[src/rtl/ldpc_pkg.sv]
// rtl/ldpc_pkg.sv - shared types and helpers for the LDPC check node datapath
//   cnu_state_t        : check node FSM states (COLLECT, EMIT)
//   CNU_WIDTH_DEFAULT  : default signed message width
//   sat_abs(value, w)  : |value| of a sign-extended w-bit message, clamped to 2^(w-1)-1
package ldpc_pkg;

  localparam int CNU_WIDTH_DEFAULT = 32;

  typedef enum logic {
    COLLECT = 1'b0,
    EMIT    = 1'b1
  } cnu_state_t;

  // The caller sign-extends its w-bit message to 64 bits; the most negative
  // value has no positive twin, so it is clamped to the largest magnitude.
  function automatic logic [63:0] sat_abs(input logic [63:0] value, input int width);
    logic [63:0] magmax;
    logic [63:0] a;
    magmax = (64'd1 << (width - 1)) - 64'd1;
    a      = value[63] ? (~value + 64'd1) : value;
    return (a > magmax) ? magmax : a;
  endfunction

endpackage

[src/rtl/cnu_min2_tracker.sv]
// rtl/cnu_min2_tracker.sv - combinational two-smallest-magnitude update
//   m        in   MW  magnitude of the message being accepted
//   count    in   CW  index of that message within the frame
//   min1     in   MW  current smallest magnitude
//   min2     in   MW  current second smallest magnitude
//   idx      in   CW  index that produced min1
//   min1_nxt out  MW  updated smallest magnitude
//   min2_nxt out  MW  updated second smallest magnitude
//   idx_nxt  out  CW  updated index of min1
module cnu_min2_tracker #(
  parameter int MW = 31,
  parameter int CW = 3
) (
  input  logic [MW-1:0] m,
  input  logic [CW-1:0] count,
  input  logic [MW-1:0] min1,
  input  logic [MW-1:0] min2,
  input  logic [CW-1:0] idx,
  output logic [MW-1:0] min1_nxt,
  output logic [MW-1:0] min2_nxt,
  output logic [CW-1:0] idx_nxt
);

  // Strict compares: an equal magnitude keeps the earlier idx and lands in min2.
  always_comb begin
    min1_nxt = min1;
    min2_nxt = min2;
    idx_nxt  = idx;
    if (m < min1) begin
      min2_nxt = min1;
      min1_nxt = m;
      idx_nxt  = count;
    end else if (m < min2) begin
      min2_nxt = m;
    end
  end

endmodule

[src/rtl/cnu_serial_minsum.sv]
// rtl/cnu_serial_minsum.sv - serial min-sum check node unit (one check row per frame)
//   clk     in   1      clock, rising edge
//   reset   in   1      synchronous active-high reset
//   q_data  in   WIDTH  signed variable-to-check message
//   q_valid in   1      q_data valid
//   q_ready out  1      Q accepted this cycle when q_valid is high
//   r_data  out  WIDTH  signed check-to-variable message
//   r_valid out  1      r_data valid
//   r_ready in   1      downstream takes R this cycle
//   r_last  out  1      marks the DEGREE-th R of the frame
//   busy    out  1      frame in progress
//   Optional macro CNU_OFFSET_MINSUM_EN: offset min-sum (subtract OFFSET from R magnitudes).
module cnu_serial_minsum
  import ldpc_pkg::*;
#(
  parameter int DEGREE = 6,
  parameter int WIDTH  = CNU_WIDTH_DEFAULT,
  parameter int OFFSET = 1
) (
  input  logic             clk,
  input  logic             reset,
  input  logic [WIDTH-1:0] q_data,
  input  logic             q_valid,
  output logic             q_ready,
  output logic [WIDTH-1:0] r_data,
  output logic             r_valid,
  input  logic             r_ready,
  output logic             r_last,
  output logic             busy
);

  localparam int CW = (DEGREE > 1) ? $clog2(DEGREE) : 1;
  localparam int MW = WIDTH - 1;

  typedef logic [CW-1:0] cnt_t;
  typedef logic [MW-1:0] mag_t;

  localparam mag_t MAGMAX = '1;
  localparam cnt_t LAST   = cnt_t'(DEGREE - 1);

`ifdef CNU_OFFSET_MINSUM_EN
  localparam mag_t OFF = mag_t'(OFFSET);
`else
  logic unused_offset;
  assign unused_offset = ^OFFSET;
`endif

  cnu_state_t state;
  cnt_t       count;
  mag_t       min1, min2;
  cnt_t       idx;
  logic       sgn;
  // Sized to the full counter range so any count value indexes in bounds.
  logic [(1<<CW)-1:0] signs;

  logic [63:0] m_wide;
  mag_t        m;
  logic        s;
  logic        q_fire, r_fire;
  mag_t        t_min1, t_min2;
  cnt_t        t_idx;
  cnt_t        nxt;

  logic unused_m_hi;
  assign m_wide      = sat_abs(64'(signed'(q_data)), WIDTH);
  assign m           = m_wide[MW-1:0];
  assign unused_m_hi = ^m_wide[63:MW];
  assign s           = q_data[WIDTH-1];
  assign q_fire      = q_valid & q_ready;
  assign r_fire      = r_valid & r_ready;
  assign nxt         = count + 1'b1;

  cnu_min2_tracker #(
    .MW (MW),
    .CW (CW)
  ) u_tracker (
    .m        (m),
    .count    (count),
    .min1     (min1),
    .min2     (min2),
    .idx      (idx),
    .min1_nxt (t_min1),
    .min2_nxt (t_min2),
    .idx_nxt  (t_idx)
  );

  // R for position k: exclude the holder of min1 by handing it min2 instead.
  function automatic logic [WIDTH-1:0] make_r(input mag_t m1, input mag_t m2,
                                              input cnt_t i, input cnt_t k,
                                              input logic neg);
    mag_t mag;
    mag = (k == i) ? m2 : m1;
`ifdef CNU_OFFSET_MINSUM_EN
    mag = (mag > OFF) ? (mag - OFF) : '0;
`endif
    // Zero is always emitted positive.
    return (neg && (mag != '0)) ? -{1'b0, mag} : {1'b0, mag};
  endfunction

  always_ff @(posedge clk) begin
    if (reset) begin
      state   <= COLLECT;
      count   <= '0;
      min1    <= MAGMAX;
      min2    <= MAGMAX;
      idx     <= '0;
      sgn     <= 1'b0;
      signs   <= '0;
      q_ready <= 1'b0;
      r_valid <= 1'b0;
      r_last  <= 1'b0;
      r_data  <= '0;
      busy    <= 1'b0;
    end else begin
      case (state)
        COLLECT: begin
          q_ready <= 1'b1;
          if (q_fire) begin
            min1         <= t_min1;
            min2         <= t_min2;
            idx          <= t_idx;
            sgn          <= sgn ^ s;
            signs[count] <= s;
            busy         <= 1'b1;
            if (count == LAST) begin
              // First R is built from the just-updated accumulators so it is
              // valid one cycle after the last Q.
              count   <= '0;
              state   <= EMIT;
              q_ready <= 1'b0;
              r_valid <= 1'b1;
              r_last  <= (LAST == '0);
              r_data  <= make_r(t_min1, t_min2, t_idx, '0, sgn ^ s ^ signs[0]);
            end else begin
              count <= nxt;
            end
          end
        end
        EMIT: begin
          if (r_fire) begin
            if (count == LAST) begin
              state   <= COLLECT;
              count   <= '0;
              min1    <= MAGMAX;
              min2    <= MAGMAX;
              idx     <= '0;
              sgn     <= 1'b0;
              signs   <= '0;
              q_ready <= 1'b1;
              r_valid <= 1'b0;
              r_last  <= 1'b0;
              r_data  <= '0;
              busy    <= 1'b0;
            end else begin
              count  <= nxt;
              r_data <= make_r(min1, min2, idx, nxt, sgn ^ signs[nxt]);
              r_last <= (nxt == LAST);
            end
          end
        end
        default: state <= COLLECT;
      endcase
    end
  end

endmodule

[config.mk]
export PLATFORM = ihp-sg13g2
export DESIGN_NAME = cnu_serial_minsum
export DESIGN_NICKNAME = d
export VERILOG_FILES = /design/src/rtl/ldpc_pkg.sv /design/src/rtl/cnu_min2_tracker.sv /design/src/rtl/cnu_serial_minsum.sv
export SDC_FILE = /design/constraint.sdc
export NUM_CORES = 1
export LEC_CHECK = 0
export ABC_CLOCK_PERIOD_IN_PS = 4100
export BUFFER_PORTS_ARGS = -buffer_cell sg13g2_buf_2
export CORE_MARGIN = 20
export CORE_UTILIZATION = 64
export CTS_CLUSTER_SIZE = 4
export DETAILED_ROUTE_END_ITERATION = 10
export PLACE_DENSITY = 0.83
export SYNTH_ARGS = -nofsm -noshare
export SYNTH_HDL_FRONTEND = slang
export SYNTH_SLANG_ARGS = --single-unit
[constraint.sdc]
create_clock -name clk -period 4.1 [get_ports clk]
set_input_delay 0 -clock clk [delete_from_list [all_inputs] [get_ports clk]]
set_output_delay 0 -clock clk [all_outputs]
set_load 0.02 [all_outputs]
Word-level counts from Yosys, hierarchy flattened
Index checks and enable logic that the tools add are counted.
{ "word_totals": {"regBits": 114, "latchBits": 0, "mem_bits_rw": 0, "mem_bits_ro": 0, "in_bits": 36, "word_cells": 106, "mem_count": 0} }
{ "classes": {"addsub": 4, "n_mul": 0, "div_mod_pow": 0, "magnitude_cmp": 6, "n_eq_ne": 7, "n_shift": 0, "muxes": 59, "n_bitwise": 7, "n_reduce_logical": 11} }
{ "op_table": {"columns": ["op", "n"], "rows": [
  ["$mux W31", 10],
  ["$mux W32", 6],
  ["$pmux W31 S2", 2],
  ["$add A64 B1 Y64 const B", 1],
  ["$gt A64 B31 Y1 const B", 1],
  ["$mux W64", 1],
  ["$neg A31 Y32", 2],
  ["$not A64 Y64", 1],
  ["$pmux W32 S2", 1],
  ["$lt A31 B31 Y1", 2],
  ["$reduce_bool A31 Y1", 2],
  ["$mux W8", 3],
  ["$mux W3", 7],
  ["$mux W1", 17],
  ["$pmux W8 S2", 1],
  ["$pmux W1 S2", 6],
  ["$pmux W3 S2", 2],
  ["$bwmux W8", 1],
  ["$lt A3 B4 Y1 const B", 2],
  ["$eq A3 B3 Y1 const B", 2],
  ["$reduce_and A3 Y1", 2],
  ["$ne A2 B1 Y1 const B", 2],
  ["$ne A2 B2 Y1 const B", 2],
  ["$reduce_and A2 Y1", 2],
  ["other kinds (11)", 16]
]} }

Logic depth before layout (Yosys ltp)
Gate-level depths: netlist (run 1).
{ "depth": {"ltp_word": 15, "ltp_mapped": 28} }

By module
From an unflattened synthesis (run 1), not the netlist that was laid out.
{ "unflattened": {"cells_unflattened": 1493, "area_unflattened_um2": 20185.8} }
{ "modules_own_cells": {"columns": ["mod", "n_inst", "cells_each", "area_per_inst_um2", "seq_area_each_um2"], "rows": [
  ["cnu_serial_minsum", 1, 1132, 15646.5, 5584.7],
  ["cnu_min2_tracker", 1, 361, 4539.4, 0.0]
]} }

Worst setup path before layout (run 1)
No wires, ideal clock.
{ "synth_path": {"path_kind": "input to register", "from": "input port q_data[0]", "to": "register r_data[21]", "setup_ps": 122, "arrival_ps": 3146, "required_time_ps": 3978, "slack_ps": 832, "cell_stages": 27, "path_buffers": 10, "cell_sequence": "buf_4 > nor4_1 > buf_2 > and4_1 > buf_8 > buf_8 > a22oi_1 > a21o_1 > buf_4 > xnor2_1 > nor4_1 > and4_1 > nand3_1 > a21o_1 > buf_2 > nand2_1 > buf_2 > mux2_1 > a221oi_1 > buf_1 > nand4_1 > buf_4 > nor4_2 > buf_8 > mux2_1 > nor4_1 > nor2_1"} }
{ "synth_between": {"elab_chain_len": 15, "elab_cells_between_ends": 20} }
{ "synth_rtl": {"columns": ["element", "line_no", "source"], "rows": [
  ["start: declaration", "cnu_serial_minsum.sv:22", "input logic [WIDTH-1:0] q_data,"],
  ["$not A64 Y64", "ldpc_pkg.sv:20", "a = value[63] ? (~value + 64'd1) : value;"],
  ["$add A64 B1 Y64", "ldpc_pkg.sv:20", null],
  ["$mux W64 (*)", "ldpc_pkg.sv:20", null],
  ["$gt A64 B31 Y1", "ldpc_pkg.sv:21", "return (a > magmax) ? magmax : a;"],
  ["$mux W31 (*)", "ldpc_pkg.sv:21", null],
  ["$lt A31 B31 Y1 (on tied branches)", "cnu_min2_tracker.sv:29, cnu_min2_tracker.sv:33", null],
  ["$mux W3 or $mux W31 (tied branches)", "cnu_min2_tracker.sv:29, cnu_min2_tracker.sv:33", null],
  ["$logic_not A3 Y1 or $mux W31 (tied branches)", "cnu_serial_minsum.sv:92, cnu_min2_tracker.sv:29", null],
  ["$mux W31 (*)", "cnu_serial_minsum.sv:92", "mag = (k == i) ? m2 : m1;"],
  ["parallel branches: the longest is 2 deep, another holds $neg A31 Y32", null, null],
  ["$mux W32 (*)", "cnu_serial_minsum.sv:97", "return (neg && (mag != '0)) ? -{1'b0, mag} : {1'b0, mag};"],
  ["$mux W32 (*)", "cnu_serial_minsum.sv:125", "if (count == LAST) begin"],
  ["$mux W32 (*)", "cnu_serial_minsum.sv:118", "if (q_fire) begin"],
  ["$pmux W32 S2 (*)", "cnu_serial_minsum.sv:115", "case (state)"],
  ["end signal: assignment", "cnu_serial_minsum.sv:133", "r_data <= make_r(t_min1, t_min2, t_idx, '0, sgn ^ s ^ signs[0]);"],
  ["end signal: assignment", "cnu_serial_minsum.sv:156", "r_data <= make_r(min1, min2, idx, nxt, sgn ^ signs[nxt]);"],
  ["end: declaration", "cnu_serial_minsum.sv:25", "output logic [WIDTH-1:0] r_data,"]
]} }
Every way passes the cells marked *. The select of a mux whose other input is x is not followed.
A chain may end at the register's enable or synchronous reset.

Final worst setup path (run 1)
{ "layout_path": {"from": "input port q_data[2]", "to": "register r_data[30]"} }
Same word-level chain as after synthesis.

==> results of run 1 <==
## cells in the mapped netlist (all sizes together) (18+ instances only)
library cell | count | area [um2]
nand3 | 79 | 717
nor2 | 208 | 1520
nor3 | 95 | 884
nand4 | 29 | 316
dfrbpq | 114 | 5580
a21oi | 166 | 1540
xor2 | 25 | 363
mux2 | 31 | 562
and2 | 50 | 454
or4 | 18 | 261
o21ai | 194 | 1760
nand2b | 25 | 227
and4 | 18 | 261
a21o | 31 | 396
nand2 | 188 | 1370
or3 | 18 | 229
nor4 | 41 | 566
a22oi | 68 | 738
buf | 291 | 2630
a221oi | 71 | 1030
xnor2 | 66 | 958
nor2b | 34 | 308
inv | 77 | 419
or2 | 52 | 472
## worst max-delay path: cells and delay by family
family	cells	cell delay [ns]
compound gates	3	0.50
buf+inv	5	0.78
simple gates	14	2.71
## registers in the layout, indices dropped and copies added (netlist names)
signal / cells
count: 3
min2: 31
signs: 8
q_ready: 1
sgn: 1
r_last: 1
state: 1
min1: 31
r_valid: 1
idx: 3
r_data: 32
busy: 1
## how the worst max path moves through the flow
stage / startpoint / endpoint / slack [ns]
after CTS: q_data[2] / r_data[30]$_SDFFE_PP0P_ / 0.42
after global placement: q_data[2] / r_data[17]$_SDFFE_PP0P_ / 0.21
after global routing: q_data[1] / r_data[30]$_SDFFE_PP0P_ / 0.06
after detailed placement: q_data[1] / r_data[30]$_SDFFE_PP0P_ / 0.04
after floorplan: q_data[0] / r_data[21]$_SDFFE_PP0P_ / 0.83
final: q_data[2] / r_data[30]$_SDFFE_PP0P_ / 0.33
## metal layers
layer	GRT usage, %	routed length (um)	vias up
Metal5	0.146	384	-
Metal4	1.71	8730	35
Metal3	21.4	25600	1262
Metal2	39.9	28800	7071
Metal1	-	-	7308
## metrics by stage
step,util (%),hold WS (ns),instances,area (um2)
after floorplan,-,0.191,2132,24800
after global placement,67.0,0.256,2134,24500
after detailed placement,67.0,0.257,2134,24500
after CTS,71.5,0.0615,2200,26100
after global routing,71.5,0.0728,2200,26100
final,71.5,0.0921,2200,26100
## cell families after synthesis
logic type / after synthesis
AOI/OAI and AO/OA: 530
and+or+nand+nor: 882
buffers and inverters: 368
xor gates and xnor gates: 91
muxes: 33
DFF: 114
other: 1
## power by group
group	switching [uW]	internal (uW)
Combinational	482	268
Sequential	35.1	1470
Clock	485	1170
Total	1000	2900
## area by class of cell
| class | count | area, um2 |
|---|---|---|
| multi-input combinational | 1536 | 15400 |
| fill | 1855 | 10400 |
| sequential | 114 | 5580 |
| timing repair buffer | 296 | 2380 |
| clock buffer | 49 | 1500 |
| tie | 114 | 827 |
| inverter | 77 | 419 |
| clock inverter | 14 | 76.2 |
## layout by cell type, fill, tap and decap left out, types with 25 or more instances in the layout
cell type / instances
buf_8: 35
and2_1: 50
or2_1: 52
mux2_1: 31
dfrbpq_1: 114
nor2_1: 205
xnor2_1: 66
a221oi_1: 71
nand2_1: 186
nand3_1: 79
buf_1: 207
nor3_1: 92
a22oi_1: 68
xor2_1: 25
tiehi: 114
nor2b_1: 34
o21ai_1: 194
nand4_1: 29
nor4_1: 30
a21oi_1: 160
inv_1: 91
buf_2: 81
a21o_1: 30
nand2b_1: 25
==> results.tsv, run 1 <==
metric	value	unit
fp.dieW	234	um
num_antenna_cells	0	
rr_startpoint	min2[11]$_SDFFE_PP1P_	
taps	0	
yosys.area_share.simple	33.1	%
area_growth	8.96	%
finalCritPeriodShare	91.9	%
worstHoldPathCells	4	
numPortBuffers	71	
worst-path-max-fanout	8	
hold_class	in2reg	
clock_skew	0.0104	ns
start_util	65.6	%
coreArea	36600	um2
cap_violations	0	
drcViolationCount	0	
insertion_delay	0.37	ns
dr.pass1.iters	5	
synth_cell_type_count	38	
die_h	234	um
synthFlopType	dfrbpq_1	
grt_max_degree	17	
relSlewSlack	79.6	%
period_needed	3.77	ns
synth_comb_area_leader	simple AND/OR/NAND/NOR gates	
grt_pass1_wl	98.4	mm
synth_compound_area_share	22.8	%
max_freq	265	MHz
r2r_end	r_data[30]$_SDFFE_PP0P_	
die-area	54600	um2
yosysWarningCount	1	
p_leak	0.786	uW
syn_inst	2019	
syn_area_per_cell	11.9	um2
grt-ovfl-total	0	
slowest_stage	nand2_1	
cts_setup_buffers	0	
track_usage	15.2	%
irDropWorstVdd	0.00494	V
synthesis.area	24000	um2
cts_tree	done	
path_class	in2reg	
clkTransAtPathRegs	0.03	ns
drt-wirelength-per-cell	28.9	um
cts.repair.resized	0	
cts_root_buf	buf_8	
rsz0062_at_grt	false	
vias	15700	
tightest_slew	0.513	ns
cpPeakStageDelay	0.33	ns
finalSetupTns	0	ns
total_power	3900	uW
cts.sinks	114	
synthMuxAreaShare	2.66	%
globalplace.congestion	0.581	
drive_above_1_share	7.32	%
nets	2224	
via_per_inst	7.13	
hold_viol	0	
finalMaxSlewViolations	0	
reg2reg_slack	0.46	ns
ios	72	
seq_area_frac_synth	23.3	%
first_iter_violations	1732	
end_kind	flop	
h-tree-depth	5	
cp-start-kind	input pin	
cts_buffers	49	
crit_arrival	4.02	ns
worst-r2r-cell-count	19	
hold_path_end	min1[30]$_SDFFE_PP1P_	
antenna_found_initial	0	
drt-total-wl	63.5	mm
grt_pass1_vias	14100	
violations	fanout limit	
drv_fanout	1	
setup_ws	0.331	ns
cts_hold_buf	3	
cp.required	4.35	ns
hp-start	q_data[30]	
place_hpwl	51.0	mm
clockBufferDepth	3	
post-place-ws	0.0439	ns
status	finished with violations	
std_cell_rows	50	
crit_chain	buf_2, nor4_1, buf_2, and4_1, buf_4, a21o_1, and3_1, nor2_1, nor4_1, and4_1, nand3_1, a21o_1, nand2_2, buf_1, buf_1, nor3_1, a221oi_1, nand2_1, nor3_2, nand4_1, or4_1, nand3_1	
ant_nets	0	
synth-seq-cells	114	
power_density	149	nW/um2
synth_xor_area_share	5.51	%
setup_viol	0	
No activity file was read; power rests on OpenSTA's default activity.
==> inputs of run 2 (changes only) <==
BUFFER_PORTS_ARGS = default   (was -buffer_cell sg13g2_buf_2)
CORE_UTILIZATION = 65   (was 64)
DONT_BUFFER_PORTS = 1   (was default)
PLACE_DENSITY = 0.82   (was 0.83)
==> run 2 against run 1 <==
Effect of this change:
- the flow still finishes with violations (fanout limit)
- final cell count decreased by 3.8%
- cell area decreased by 2.8%
- clock-buffer cell count unchanged
- routed wire length decreased by 0.78%
- non-clock buffer count decreased by 83
- register-to-register slack improved by 0.08 ns
- worst setup slack improved by 0.041 ns
- sequential power about the same
- critical path type unchanged
==> results.tsv, run 2 (synthesized netlist as in run 1, its figures left out) <==
metric	value	unit	change
status	finished with violations		
violations	fanout limit		
cp.required	4.35	ns	about the same
first_iter_violations	1577		-8.9%
crit_arrival	3.98	ns	-0.04 ns
path_buf_inv	4		-1
p_switching	976	uW	-2.6%
crit_chain	nor4_2, nand4_1, buf_1, buf_1, o21ai_1, xnor2_1, nand2_1, a21oi_1, nand3_1, or2_1, nor3_2, buf_1, nor2_2, a221oi_1, nand4_1, buf_1, nor3_2, nand4_1, or4_1, nand3_1		
finalSetupTns	0	ns	unchanged
hold_class	in2reg		
period_needed	3.73	ns	-0.0410 ns
track_usage	15.2	%	-0.059 points
globalplace.congestion	0.547		-5.9%
coreArea	36200	um2	-0.99%
grt-ovfl-total	0		unchanged
combPwrFrac	18.4	%	-0.8 points
metal2_length	28.5	mm	-1.3%
critPathLaunch	q_data[7]		
reg2reg_slack	0.54	ns	+0.08 ns
worst-path-max-fanout	8		unchanged
clkTransAtPathRegs	0.03	ns	about the same
hold_viol	0		unchanged
die_h	232	um	-0.64%
fin_util	70.2	%	-1.3 points
layout_common_cells	nor2_1, buf_1, o21ai_1		
rsz0062_at_grt	false		
h-tree-depth	5		unchanged
p_seq_share	38.8	%	+0.3 points
drv_fanout	1		unchanged
critical_path.most_common_cell	buf_1		
grt_max_degree	74		+57
cap_violations	0		unchanged
fin_area	25400	um2	-2.8%
numPortBuffers	0		-100%
drcViolationCount	0		unchanged
worst-r2r-cell-count	19		unchanged
cts_tree	done		
finalCritPeriodShare	90.9	%	-1.0 points
area_growth	5.88	%	
taps	0		unchanged
setup.worst_path.end	r_data[30]$_SDFFE_PP0P_		
post-place-ws	0.137	ns	+0.0934 ns
drt-wirelength-per-cell	29.8	um	+3.1%
layout_commonest_cell	nor2_1		
die-area	53900	um2	-1.3%
num_antenna_cells	0		unchanged
path_depth	20		-9.1%
setup_ws	0.372	ns	+0.0410 ns
rr_startpoint	min2[4]$_SDFFE_PP1P_		
drive_above_1_share	4.02	%	-3.3 points
grt_pass1_wl	97.1	mm	-1.3%
clockBufferDepth	3		unchanged
insertion_delay	0.37	ns	about the same
ant_nets	0		unchanged
finalMaxSlewViolations	0		unchanged
irDropWorstVdd	0.00594	V	+20%
cp-start-kind	input pin		
grt_pass1_vias	14000		-1.1%
slowest_stage	nand4_1		
clock_skew	0.00634	ns	-0.00402 ns
reg.largest.list	r_data: 32 flops, min1: 31 flops, min2: 31 flops		
largest_register_ffs	32		unchanged
start_util	66.3	%	+0.66 points
drt-total-wl	63.0	mm	-0.78%
cts_root_buf	buf_8		
top_register	r_data		
place_hpwl	49.9	mm	-2.3%
placed_cell_area	23700	um2	-3.5%
fp.dieW	232	um	-0.64%
p_leak	0.801	uW	+2.0%
std_cell_rows	50		unchanged
cts.sinks	114		unchanged
via_per_inst	7.29		+2.3%
path_class	in2reg		
swShare	25.2	%	-0.45 points
setup_viol	0		unchanged
clock_power_share	42.8	%	+0.5 points
relSlewSlack	74.4	%	-5.2 points
cpPeakStageDelay	0.31	ns	-0.02 ns
cts_setup_buffers	0		unchanged
ios	72		unchanged
power_density	152	nW/um2	+2.0%
vias	15400		-1.6%
dr.pass1.iters	5		unchanged
tightest_slew	0.643	ns	+0.130 ns
wl_metal3	25.1	mm	-1.9%
max_freq	268	MHz	+1.1%
end_kind	flop		
antenna_found_initial	0		unchanged
route.metal4.wl	9.39	mm	+7.6%
r2r_end	r_data[30]$_SDFFE_PP0P_		
cts_buffers	49		unchanged
p_int	2900	uW	-0.23%
nets	2141		-3.7%
cp_top_family	simple AND/OR/NAND/NOR gates		
-- run 2: power groups by stage --
stage | Sequential, uW | Clock [uW] | Combinational, uW
floorplan | 1480 | 0 | 576
global placement | 1510 | 0 | 655
detailed placement | 1510 | 0 | 669
CTS | 1500 | 1650 | 685
global route | 1510 | 1720 | 773
finish | 1500 | 1660 | 711
-- run 2: worst min path at each step --
stage | start | to | slack (ns) | cells past startpoint
after floorplan | r_ready | r_valid$_SDFFE_PP0P_ | 0.19 | 3
after global placement | reset | r_data[18]$_SDFFE_PP0P_ | 0.09 | 1
after detailed placement | reset | r_data[18]$_SDFFE_PP0P_ | 0.09 | 1
after CTS | q_data[1] | min1[1]$_SDFFE_PP1P_ | 0.01 | 6
after global routing | q_data[31] | min1[30]$_SDFFE_PP1P_ | 0.02 | 3
final | q_data[31] | min1[30]$_SDFFE_PP1P_ | 0.03 | 3
-- run 2: area by class of cell --
| class | instances | area, um2 |
|---|---|---|
| Clock inverter | 14 | 76.2 |
| Multi-Input combinational cell | 1536 | 15400 |
| Inverter | 77 | 419 |
| Fill cell | 1836 | 10800 |
| Timing Repair Buffer | 213 | 1640 |
| Sequential cell | 114 | 5580 |
| Clock buffer | 49 | 1500 |
| Tie cell | 114 | 827 |
-- run 2: metal layers --
metal	vias up	track usage (%)	part of all wire [%]
Metal1	7157	-	-
Metal2	6986	39.3	45
Metal3	1267	21.3	40
Metal4	16	2.32	15
Metal5	-	0	0.13
-- run 2: metrics by stage --
stage / cells / hold slack, ns / power [uW]
6_report: 2117 / 0.0258 / 3870
3_3_place_gp: 2039 / 0.0892 / 2170
4_1_cts: 2108 / 0.0102 / 3840
5_1_grt: 2117 / 0.0212 / 4000
2_1_floorplan: 2132 / 0.191 / 2060
3_5_place_dp: 2039 / 0.0900 / 2180
-- run 2: what timing repair did --
action,in CTS,in global routing
gates resized for setup,0,0
hold endpoints to repair,58,0
hold buffers,6,0
-- run 2: worst min-delay path, delay by kind of cell --
family / cells / cell delay (ns)
xor+xnor: 1 / 0.13
compound gates: 1 / 0.09
simple gates: 1 / 0.10
==> inputs of run 3 (changes only) <==
--- a/config.mk
+++ b/config.mk
@@ -7,4 +7,5 @@
 export LEC_CHECK = 0
 export ABC_CLOCK_PERIOD_IN_PS = 4100
+export CAP_MARGIN = 20
 export CORE_MARGIN = 20
 export CORE_UTILIZATION = 65
@@ -15,3 +16,4 @@
 export SYNTH_ARGS = -nofsm -noshare
 export SYNTH_HDL_FRONTEND = slang
+export SYNTH_HIERARCHICAL = 1
 export SYNTH_SLANG_ARGS = --single-unit
==> constraint.sdc (replaced) <==
create_clock -name clk -period 4.1 [get_ports clk]
set_input_delay 0.41 -clock clk [delete_from_list [all_inputs] [get_ports clk]]
set_output_delay 0.41 -clock clk [all_outputs]
set_load 0.02 [all_outputs]
==> run 3 against run 2 <==
Effect of this change:
- the run ends with fanout limit, setup timing unresolved
- via count is 16% lower
- non-clock buffer count is 164 higher
- combinational power is 3.2% lower
- worst setup slack worse by 0.56 ns
- clock power hardly changed
- sequential power hardly changed
- global-route usage is 0.69 points lower
- critical endpoint is now r_data[28]$_SDFFE_PP0P_
- critical path type unchanged
- register-to-register slack better by 0.34 ns
- clock-buffer cell count stayed put
- fmax is 13% lower
==> results.tsv, run 3 <==
metric	value	unit	change
insertion_delay	0.37	ns	about the same
power_density	155	nW/um2	+1.8%
start_util	67.6	%	+1.3 points
via_per_inst	6.76		-7.2%
path_class	in2reg		
synthMuxAreaShare	15.0	%	+12 points
drt-wirelength-per-cell	27.2	um	-8.7%
grt_max_degree	29		-61%
hold_viol	0		unchanged
drt-total-wl	52.3	mm	-17%
synth_comb_area_leader	simple AND/OR/NAND/NOR gates		
cts_buffers	49		unchanged
largest_register_ffs	32		unchanged
placed_cell_area	22600	um2	-4.6%
setup_ws	-0.188	ns	-0.560 ns
fillers	1140		-38%
antenna_found_initial	0		unchanged
synth_cell_type_count	36		-5.3%
total_power	3830	uW	-1.1%
status	finished with violations		
path_buf_inv	12		+8
synth-seq-cells	114		unchanged
violations	fanout limit, setup timing		
drcViolationCount	0		unchanged
die-area	46800	um2	-13%
top_register	r_data		
synth_most_common_cell	nor2_1		
grt_pass1_wl	80.6	mm	-17%
cp.required	4.34	ns	about the same
nets	1950		-8.9%
max_freq	233	MHz	-13%
setup_viol	25		+25
hold_class	in2reg		
die_h	216	um	-6.8%
layout_common_cells	buf_1, nor2_1, mux2_1		
seq_area_frac_synth	27.7	%	+4.4 points
cp-start-kind	input pin		
metal2_length	26.3	mm	-7.5%
post-place-ws	-0.907	ns	-1.04 ns
finalMaxSlewViolations	0		unchanged
syn_area_per_cell	13.5	um2	+14%
syn_inst	1493		-26%
synth_xor_area_share	8.05	%	+2.5 points
tightest_slew	0.650	ns	+0.00703 ns
taps	0		unchanged
period_needed	4.29	ns	+0.560 ns
synth_compound_area_share	15.5	%	-7.3 points
ios	72		unchanged
yosys.area_share.simple	25.9	%	-7.2 points
slowest_stage	or4_1		
hold_ws	0.0972	ns	+0.0714 ns
finalSetupTns	-2.86	ns	-2.86 ns
area_growth	22.3	%	
grt-ovfl-total	0		unchanged
cp_top_family	simple AND/OR/NAND/NOR gates		
h-tree-depth	5		unchanged
track_usage	14.5	%	-0.69 points
synthDominantCellAreaShare	27.7	%	+4.4 points
synthFlopType	dfrbpq_1		
wl_metal3	19.9	mm	-21%
std_cell_rows	45		-10%
cts_root_buf	buf_8		
ant_nets	0		unchanged
first_iter_violations	1145		-27%
clkTransAtPathRegs	0.02	ns	about the same
drive_above_1_share	7.17	%	+3.1 points
numPortBuffers	0		unchanged
end_kind	flop		
num_antenna_cells	0		unchanged
cts_tree	done		
place_hpwl	39.3	mm	-21%
cts.sinks	114		unchanged
cap_violations	0		unchanged
layout_commonest_cell	buf_1		
vias	13000		-16%
cts_hold_buf	0		-6
p_leak	0.515	uW	-36%
drv_fanout	1		unchanged
fin_area	24700	um2	-2.8%
grt_pass1_vias	11800		-15%
dr.pass1.iters	5		unchanged
yosys-top-cells-count	nor2_1, mux2_1, o21ai_1		
synthesis.area	20200	um2	-16%
clockBufferDepth	3		unchanged
relSlewSlack	74.1	%	-0.28 points
cpPeakStageDelay	0.28	ns	-0.03 ns
irDropWorstVdd	0.00490	V	-18%
globalplace.congestion	0.529		-3.2%
reg.largest.list	r_data: 32 flops, min1: 31 flops, min2: 31 flops		
worst-path-max-fanout	8		unchanged
rsz0062_at_grt	true		
yosysWarningCount	4		+3
route.metal4.wl	6.00	mm	-36%
coreArea	29900	um2	-17%
crit_arrival	4.53	ns	+0.55 ns
fp.dieW	216	um	-6.8%
finalCritPeriodShare	105	%	+14 points
clock_skew	0.00790	ns	+0.00156 ns
synth_area_leaders	dfrbpq_1, mux2_1, nor2_1		
yosys.area.top_type	dfrbpq_1		
==> run 3: power breakdown <==
part	internal, uW	switching [uW]	total (uW)
clock network	1160	479	1640
registers	1470	34.3	1500
logic	316	371	688
total	2950	884	3830
==> run 3: worst register-to-register path, stage by stage (launching register included) <==
cell and delay [ns]:
dfrbpq_1 0.18, buf_1 0.19, nor2b_1 0.15, nor4_1 0.07, a221oi_1 0.15, buf_2 0.13
nor2_2 0.04, nor2_1 0.06, a21oi_1 0.12, nor4_2 0.18, buf_8 0.13, buf_1 0.10
buf_8 0.10, buf_8 0.08, mux2_1 0.17, nor3_2 0.13, nand3_1 0.12, buf_4 0.10
a22oi_1 0.09, buf_2 0.13, buf_8 0.08, and2_2 0.13, a21oi_1 0.10, xor2_1 0.14
a22oi_1 0.15, a21oi_2 0.09
==> run 3: area by class of cell <==
cell class / instances / area [um2] / share of cell area, %
Clock buffer: 49 / 1500 / 6.09
Clock inverter: 14 / 76.2 / 0.309
Inverter: 63 / 343 / 1.39
Multi-Input combinational cell: 1195 / 13200 / 53.6
Sequential cell: 114 / 5580 / 22.6
Tie cell: 114 / 827 / 3.35
Timing Repair Buffer: 377 / 3130 / 12.7
==> run 3: cells by family after synthesis <==
kind of cell,after synthesis
mux,166
xor+xnor,112
flops,114
compound gates,308
other cells,1
buf+inv,183
simple gates,609
==> run 3: path summary, 6_finish.rpt <==
kind | endpoint | cells after the start | slack (ns) | start
worst max-delay path | r_data[28]$_SDFFE_PP0P_ | 34 | -0.19 | q_data[0]
worst min-delay path | signs[5]$_SDFFE_PP0P_ | 1 | 0.1 | reset
worst max register to register | r_data[28]$_SDFFE_PP0P_ | 25 | 0.88 | min1[12]$_SDFFE_PP1P_
worst min register to register | signs[5]$_SDFFE_PP0P_ | 2 | 0.30 | signs[5]$_SDFFE_PP0P_
==> run 3: metrics by stage <==
stage,utilization [%],instances
after floorplan,-,1606
after global placement,75.5,1833
after detailed placement,75.5,1835
after CTS,82.0,1915
after global routing,82.6,1926
final,82.6,1926
==> run 3: timing repair <==
item	in CTS	in global routing
setup buffers	17	16
resized for setup	27	17
pin swaps	36	46
setup endpoints to repair	30	30
==> run 3: layer usage <==
metal	vias to the layer above	track usage [%]	part of all wire, %
Metal3	946	19.4	38
Metal4	16	1.22	11
Metal2	6037	39.7	50
Metal1	6019	-	-
Metal5	-	0	0.18
